$ cat config.mk
export PLATFORM = ihp-sg13g2
export DESIGN_NAME = fetch_unit
export DESIGN_NICKNAME = d
export VERILOG_FILES = /design/src/rtl/wisc_pkg.sv /design/src/rtl/fetch_unit_cla.sv /design/src/rtl/fetch_unit.sv
export SDC_FILE = /design/constraint.sdc
export NUM_CORES = 1
export LEC_CHECK = 0
export BUFFER_PORTS_ARGS = -buffer_cell sg13g2_buf_4
export CAP_MARGIN = 15
export CORE_MARGIN = 25
export CORE_UTILIZATION = 45
export DETAILED_ROUTE_END_ITERATION = 8
export HOLD_SLACK_MARGIN = 0.05
export PLACE_DENSITY = 0.77
export SYNTH_ARGS = -nofsm -noshare
export SYNTH_HDL_FRONTEND = slang
export SYNTH_SLANG_ARGS = --single-unit
$ cat constraint.sdc
create_clock -name clk -period 1.3 [get_ports clk]
set_input_delay 0.26 -clock clk [delete_from_list [all_inputs] [get_ports clk]]
set_output_delay 0.26 -clock clk [all_outputs]
set_load 0.005 [all_outputs]
$ cat src/rtl/wisc_pkg.sv
// Shared definitions for the 16-bit WISC pipeline: opcodes, NOP encoding, fetch FSM states.
package wisc_pkg;

   localparam logic [3:0]  HLT_OPCODE = 4'hF;
   localparam logic [15:0] NOP_ENC    = 16'h0000;

   typedef enum logic [2:0] {
      S_FETCH = 3'd0,
      S_WAIT  = 3'd1,
      S_HOLD  = 3'd2,
      S_DROP  = 3'd3,
      S_HALT  = 3'd4
   } fetch_state_t;

   function automatic logic is_hlt(input logic [15:0] instr);
      return instr[15:12] == HLT_OPCODE;
   endfunction

endpackage

$ cat src/rtl/fetch_unit_cla.sv
// 16-bit carry-lookahead adder/subtractor: four 4-bit lookahead groups with lookahead group carries.
module CLA_16b (
   input  logic [15:0] i_a,
   input  logic [15:0] i_b,
   input  logic        i_sub,
   output logic [15:0] o_sum
);

   logic [15:0] w_b;
   logic [15:0] w_g;
   logic [15:0] w_p;
   logic [15:0] w_c;
   logic [3:0]  w_gc;

   function automatic logic grp_gen(input logic [3:0] g, input logic [3:0] p);
      return g[3] | (p[3] & g[2]) | (p[3] & p[2] & g[1]) | (p[3] & p[2] & p[1] & g[0]);
   endfunction

   function automatic logic [3:0] grp_carries(input logic [3:0] g, input logic [3:0] p,
                                              input logic cin);
      logic [3:0] c;
      c[0] = cin;
      c[1] = g[0] | (p[0] & cin);
      c[2] = g[1] | (p[1] & g[0]) | (p[1] & p[0] & cin);
      c[3] = g[2] | (p[2] & g[1]) | (p[2] & p[1] & g[0]) | (p[2] & p[1] & p[0] & cin);
      return c;
   endfunction

   always_comb begin
      w_b     = i_b ^ {16{i_sub}};
      w_g     = i_a & w_b;
      w_p     = i_a ^ w_b;
      w_gc    = '0;
      w_gc[0] = i_sub;
      for (int unsigned grp = 0; grp < 3; grp++) begin
         w_gc[grp+1] = grp_gen(w_g[grp*4 +: 4], w_p[grp*4 +: 4])
                     | (&w_p[grp*4 +: 4] & w_gc[grp]);
      end
      for (int unsigned grp = 0; grp < 4; grp++) begin
         w_c[grp*4 +: 4] = grp_carries(w_g[grp*4 +: 4], w_p[grp*4 +: 4], w_gc[grp]);
      end
   end

   assign o_sum = w_p ^ w_c;

endmodule

$ cat src/rtl/fetch_unit.sv
// Instruction-fetch stage: PC register, single-outstanding fetch FSM, stall skid and IF/ID register.
module fetch_unit
   import wisc_pkg::*;
#(
   parameter logic [15:0] RESET_PC  = 16'h0000,
   parameter logic [15:0] NOP_INSTR = NOP_ENC
) (
   input  logic        clk,
   input  logic        rst,
   input  logic        stall,
   input  logic        redirect_valid,
   input  logic [15:0] redirect_pc,
   output logic        imem_req,
   output logic [15:0] imem_addr,
   input  logic        imem_rdy,
   input  logic [15:0] imem_data,
   output logic        if_valid,
   output logic [15:0] if_instr,
   output logic [15:0] if_pc,
   output logic [15:0] if_pc_plus2,
   output logic        halted
);

   fetch_state_t r_state;
   fetch_state_t w_state_nx;
   logic [15:0]  r_pc;
   logic [15:0]  w_pc_nx;
   logic [15:0]  w_pc_plus2;
   logic [15:0]  r_skid;
   logic         w_skid_load;
   logic         w_ifid_load;
   logic [15:0]  w_ifid_instr;
   logic         r_if_valid;
   logic [15:0]  r_if_instr;
   logic [15:0]  r_if_pc;
   logic [15:0]  r_if_pc_plus2;

   CLA_16b u_pc_add (
      .i_a   (r_pc),
      .i_b   (16'h0002),
      .i_sub (1'b0),
      .o_sum (w_pc_plus2)
   );

   always_ff @(posedge clk) begin
      if (rst) begin
         r_state       <= S_FETCH;
         r_pc          <= RESET_PC;
         r_skid        <= NOP_INSTR;
         r_if_valid    <= 1'b0;
         r_if_instr    <= NOP_INSTR;
         r_if_pc       <= '0;
         r_if_pc_plus2 <= '0;
      end else begin
         r_state <= w_state_nx;
         r_pc    <= w_pc_nx;
         if (w_skid_load) r_skid <= imem_data;
         if (redirect_valid) begin
            r_if_valid <= 1'b0;
            r_if_instr <= NOP_INSTR;
         end else if (w_ifid_load) begin
            r_if_valid    <= 1'b1;
            r_if_instr    <= w_ifid_instr;
            r_if_pc       <= r_pc;
            r_if_pc_plus2 <= w_pc_plus2;
         end else if (!stall) begin
            r_if_valid <= 1'b0;
            r_if_instr <= NOP_INSTR;
         end
      end
   end

   // pc only advances when the fetched word is consumed; a HLT leaves pc pointing at itself.
   always_comb begin
      w_state_nx   = r_state;
      w_pc_nx      = r_pc;
      w_skid_load  = 1'b0;
      w_ifid_load  = 1'b0;
      w_ifid_instr = imem_data;
      unique case (r_state)
         S_FETCH: begin
            if (redirect_valid) w_pc_nx = redirect_pc;
            else                w_state_nx = S_WAIT;
         end
         S_WAIT: begin
            if (redirect_valid) begin
               w_pc_nx    = redirect_pc;
               w_state_nx = imem_rdy ? S_FETCH : S_DROP;
            end else if (imem_rdy && stall) begin
               w_skid_load = 1'b1;
               w_state_nx  = S_HOLD;
            end else if (imem_rdy) begin
               w_ifid_load = 1'b1;
               if (is_hlt(imem_data)) begin
                  w_state_nx = S_HALT;
               end else begin
                  w_pc_nx    = w_pc_plus2;
                  w_state_nx = S_FETCH;
               end
            end
         end
         S_HOLD: begin
            w_ifid_instr = r_skid;
            if (redirect_valid) begin
               w_pc_nx    = redirect_pc;
               w_state_nx = S_FETCH;
            end else if (!stall) begin
               w_ifid_load = 1'b1;
               if (is_hlt(r_skid)) begin
                  w_state_nx = S_HALT;
               end else begin
                  w_pc_nx    = w_pc_plus2;
                  w_state_nx = S_FETCH;
               end
            end
         end
         S_DROP: begin
            if (redirect_valid) w_pc_nx = redirect_pc;
            if (imem_rdy)       w_state_nx = S_FETCH;
         end
         S_HALT: begin
            if (redirect_valid) begin
               w_pc_nx    = redirect_pc;
               w_state_nx = S_FETCH;
            end
         end
         default: w_state_nx = S_FETCH;
      endcase
   end

   // A redirect in FETCH retargets pc instead of issuing, so no stale response is ever owed.
   assign imem_req    = (r_state == S_FETCH) && !rst && !redirect_valid;
   assign imem_addr   = r_pc;
   assign halted      = (r_state == S_HALT);
   assign if_valid    = r_if_valid;
   assign if_instr    = r_if_instr;
   assign if_pc       = r_if_pc;
   assign if_pc_plus2 = r_if_pc_plus2;

endmodule

# Word level (Yosys, flattened, before mapping)
# Cells that the tools add are included.
# word_totals
register_bits,84
inputBits,37
out_inout_bits,67
# op_classes
n_eq_ne,17
n_mux,35
n_bitwise,26
reduce_logical,14
# op_table
operator,n
$mux W16,11
$pmux W16 S3,1
$mux W3,10
$and A1 B1 Y1,23
$xor A16 B16 Y16,1
$ne A3 B3 Y1 const B,5
$pmux W3 S5,1
$mux W1,10
$eq A4 B4 Y1 const B,2
$reduce_and A4 Y1,2
$reduce_and A7 Y1,1
$eq A3 B2 Y1 const B,2
$ne A2 B2 Y1 const B,3
$reduce_and A5 Y1,1
$ne A2 B1 Y1 const B,2
$ne A4 B4 Y1 const B,1
$eq A3 B1 Y1 const B,1
$eq A3 B3 Y1 const B,1
$logic_and A1 B1 Y1,3
$logic_not A3 Y1,1
$reduce_bool A3 Y1,1
$reduce_or A3 Y1,1
$logic_not A1 Y1,2
$mux W2,1
other kinds (4),5

# Depth between registers and ports, before layout
# logic_depth
word_depth,11
depth_mapped,9
mapped_depth_nobuf,5

# Modules after synthesis
# A second synthesis with hierarchy kept.
# hier_totals
cells_unflattened,667
area_unflattened_um2,10041.8
# by_module_without_submodules
mod,n_inst,cells_per_inst,area_per_inst_um2
fetch_unit,1,430,7364.0
CLA_16b,1,237,2677.8

# Worst setup path after synthesis
# No wires, ideal clock.
# synth_path
kind,input port to flip-flop
startpoint,input port stall
endpoint,"register r_pc[12], in the netlist imem_addr[12]"
arrival_ns,1.108
t_required_ns,1.173
slack_ns,0.065
cell_stages,8
path_buffers,4
path_cell_list,buf_1 -> and4_1 -> buf_8 -> or3_1 -> buf_8 -> buf_8 -> or4_1 -> o21ai_1
# synth_via
elab_chain_len,3
word_cells_on_any_way,4
cone_classes,2 x eq/ne; 2 x reduce/logical
# synth_rtl
item,line_no,source
start: declaration,fetch_unit.sv:10,"input logic stall,"
$logic_and A1 B1 Y1,fetch_unit.sv:89,end else if (imem_rdy && stall) begin
$ne A3 B3 Y1 (no line),-,
$reduce_and A7 Y1 (no line) *,-,
end signal: assignment,fetch_unit.sv:56,r_pc <= w_pc_nx;
end: declaration,fetch_unit.sv:26,logic [15:0] r_pc;
# Every way passes the cells marked *; elsewhere a longest branch is shown, timed or not.
# A chain may end at the register's enable or synchronous reset.

# Worst setup path in the final report
# layout_path
startpoint,register r_state[0]
endpoint,"register r_pc[3], in the netlist imem_addr[3]"
# layout_via
elab_chain_len,4
word_cells_on_any_way,15
cone_classes,10 x eq/ne; 1 x mux; 4 x reduce/logical
# layout_rtl
item,line_no,source
start: declaration,fetch_unit.sv:24,fetch_state_t r_state;
start signal: assignment,fetch_unit.sv:55,r_state <= w_state_nx;
"$eq A3 B3 Y1, or another cell as far along",fetch_unit.sv:80,unique case (r_state)
$reduce_or A3 Y1 (no line),-,
$ne A2 B1 Y1 (no line) or $reduce_bool A3 Y1 (tied branches),-,
$reduce_and A7 Y1 (no line),-,
# Parallel ways exist; a longest one is shown, timed or not.

==> qor.yml <==
rsz0062_at_grt: "yes"
cp_slowest_cell: "dfrbpq_2"
final_cell_mix: "buf_4, nand2_1, tiehi, dfrbpq_1, buf_1"
syn_inst: 543
worst-path-max-fanout: 8
hold_path.class: "input pin to flop"
yosysSeqAreaShare: 0.461
multi_input_area_sq_um: 3900
initialDrtViolationCount: 222
drv_slew: 0
cp-end-kind: "flop"
path_buf_inv: 2
grt_usage: 0.0755
hold_end: "r_skid[11]$_SDFFE_PP0P_"
status: "finished with violations"
mostFrequentLayoutCell: "buf_4"
pin_count: 104
synth.area.top_cells: "dfrbpq_1, nand2_1, nor2_1"
max_freq_mhz: 799
slew_headroom: 0.903
synth.distinct_cells: 36
required_ns: 1.46
finalClockSkew_ns: 0.00534
cap_violations: 0
yosysTopAreaCellShare: 0.461
clkSlewWorstSetupHoldPaths_ns: 0.03
ir_worst_vdd_mv: 11.4
powerDensity_nw_per_um2: 638
period_share: 0.963
synth_area_leader_cell: "dfrbpq_1"
core_area_sq_um: 18900
antenna_found_initial: 0
area_delta_synth_final_pct: 33.4
drc_errors: 0
num_rows: 36
fillers: 970
holdWs_ns: 0.142
finalCriticalPeriod_ns: 1.25
grt_max_degree: 17
syn-cell-area_sq_um: 8820
cts_tree: "built"
crit_start: "r_state[0]$_SDFFE_PP0P_"
clk_latency_ns: 0.29
grt_pass1_vias: 4663
drive_gt1_frac: 0.218
hold_violations: 0
tap_cells: 0
die_h_microns: 190
cts_buffer_depth: 2
cts.sinks: 83
drt-total-wl_microns: 19900
detail-route-antenna-nets: 0
ys_warn_count: 1
reg2reg_depth: 7
io_buffers: 103
ys_ff_latch: 83
p_leak_nw: 534
worst_pin_slew_ns: 0.243
grt_pass1_wl_microns: 31200
cp.arrival_ns: 1.42
cts_buffers: 17
crit_chain: "nand2b_1 -> o21ai_1 -> a21oi_1 -> buf_8 -> buf_1 -> or4_1 -> o21ai_1"
dieArea_sq_um: 36100
critical-path-max-stage-delay_ns: 0.22
post_drt_via_cell_ratio: 5.64
finalSetupViolCount: 0
h-tree-depth: 4
postCtsHoldBufs: 0
dp_hpwl_microns: 16300
diodes: 0
cpMostUsedCell: "o21ai_1"
start_util: 0.466
die_w_microns: 190
cts_root_buffer: "buf_8"
vias: 4447
criticalPathCategory: "flop to flop"
avgSynthCellArea_sq_um: 16.2
r2r-end: "imem_addr[3]$_SDFFE_PP0P_"
violations: "fanout limit"
fanout_violations: 1
dr.pass1.iters: 4
regArea_sq_um: 4070
r2r-start: "r_state[0]$_SDFFE_PP0P_"
rrSetupSlack_ns: 0.05
wl_per_cell_microns: 25.3
min_from: "imem_data[11]"
place_congestion: 0.514
worstSetupStartpointType: "flop"
whs_path_depth: 3
path_delay_family: "simple AND/OR/NAND/NOR gates"
layout.nets: 814
final_util: 0.621
grt-ovfl-total: 0
==> per-layer routing <==
| metal | routed length [microns] | track usage | share of wire | vias up |
|---|---|---|---|---|
| Metal4 | 575 | 0.000246 | 0.029 | 2 |
| Metal1 | - | - | - | 2330 |
| Metal5 | 4 | 0 | 0.00020 | - |
| Metal2 | 10100 | 0.185 | 0.51 | 1981 |
| Metal3 | 9220 | 0.123 | 0.46 | 134 |
==> cells by family (layout without fill, tap and decap cells) <==
logic type / count (synthesis) / after routing / synth area share
XOR/XNOR: 15 / 15 / 0.0247
AND/OR/NAND/NOR: 263 / 263 / 0.272
AO/OA/AOI/OAI: 96 / 96 / 0.106
flip-flops: 83 / 83 / 0.461
buffers and inverters: 68 / 231 / 0.100
other: 1 / 83 / 0.000823
multiplexers: 17 / 17 / 0.0350
==> report_power, final <==
group	total [mW]	switching, mW	internal (mW)
combinational	1.09	0.551	0.534
sequential	3.71	0.0747	3.64
clock	2.71	0.841	1.87
==> synthesized netlist by cell type (all sizes together) <==
cell    number
a21o         4
a21oi       45
a221oi       1
a22oi       27
and2         6
and3         5
and4         4
buf         63
dfrbpq      83
inv          5
mux2        17
nand2       87
nand2b       9
nand3        5
nand3b       4
nand4        5
nor2        61
nor2b        7
nor3        46
nor4         7
o21ai       19
or2          1
or3          2
or4         14
tiehi        1
xnor2        9
xor2         6
==> layout make-up <==
cell class                 count  share of cell area
sequential                    83               0.346
multi-input combinational    391               0.331
timing repair buffer         196               0.200
clock buffer                  17              0.0637
tie                           83              0.0512
clock inverter                13             0.00601
inverter                       5             0.00231
==> metrics by stage <==
| step | setup slack (ns) | cells | area, sq um | power (mW) | setup TNS (ns) |
|---|---|---|---|---|---|
| finish | 0.0480 | 788 | 11800 | 7.51 | 0 |
| global route | -0.0312 | 788 | 11800 | 7.77 | -0.302 |
| CTS | 0.0321 | 783 | 11700 | 7.52 | 0 |
| detailed placement | -0.0210 | 753 | 10800 | 4.80 | -0.124 |
| global placement | 0.00123 | 753 | 10800 | 4.77 | 0 |
| floorplan | 0.0646 | 625 | 9420 | 4.47 | 0 |
==> flip-flops by register name (all words and copies together), names as in the netlist <==
register     cells
r_skid          16
imem_addr       16
if_valid         1
if_pc           16
if_instr        16
r_state          3
if_pc_plus2     15
==> repair_timing <==
item,CTS,global route
setup buffers,0,5
setup endpoints to repair,2,49
resized for setup,7,13
pin swaps,0,7
==> how the worst max path moves through the flow <==
| stage | depth (start not counted) | slack (ns) | to |
|---|---|---|---|
| floorplan | 8 | 0.06 | imem_addr[12]$_SDFFE_PP0P_ |
| global placement | 8 | 0.001 | imem_addr[11]$_SDFFE_PP0P_ |
| detailed placement | 8 | -0.02 | imem_addr[11]$_SDFFE_PP0P_ |
| CTS | 6 | 0.03 | imem_addr[12]$_SDFFE_PP0P_ |
| global route | 7 | -0.03 | imem_addr[4]$_SDFFE_PP0P_ |
| finish | 7 | 0.05 | imem_addr[3]$_SDFFE_PP0P_ |
==> worst register-to-register path, stage by stage (launching register included) <==
cell and delay [ns]:
dfrbpq_2 0.22, nand2b_1 0.17, o21ai_1 0.15, a21oi_1 0.12, buf_8 0.11, buf_1 0.12
or4_1 0.20, o21ai_1 0.04
Power figures use the tool's default switching activity.
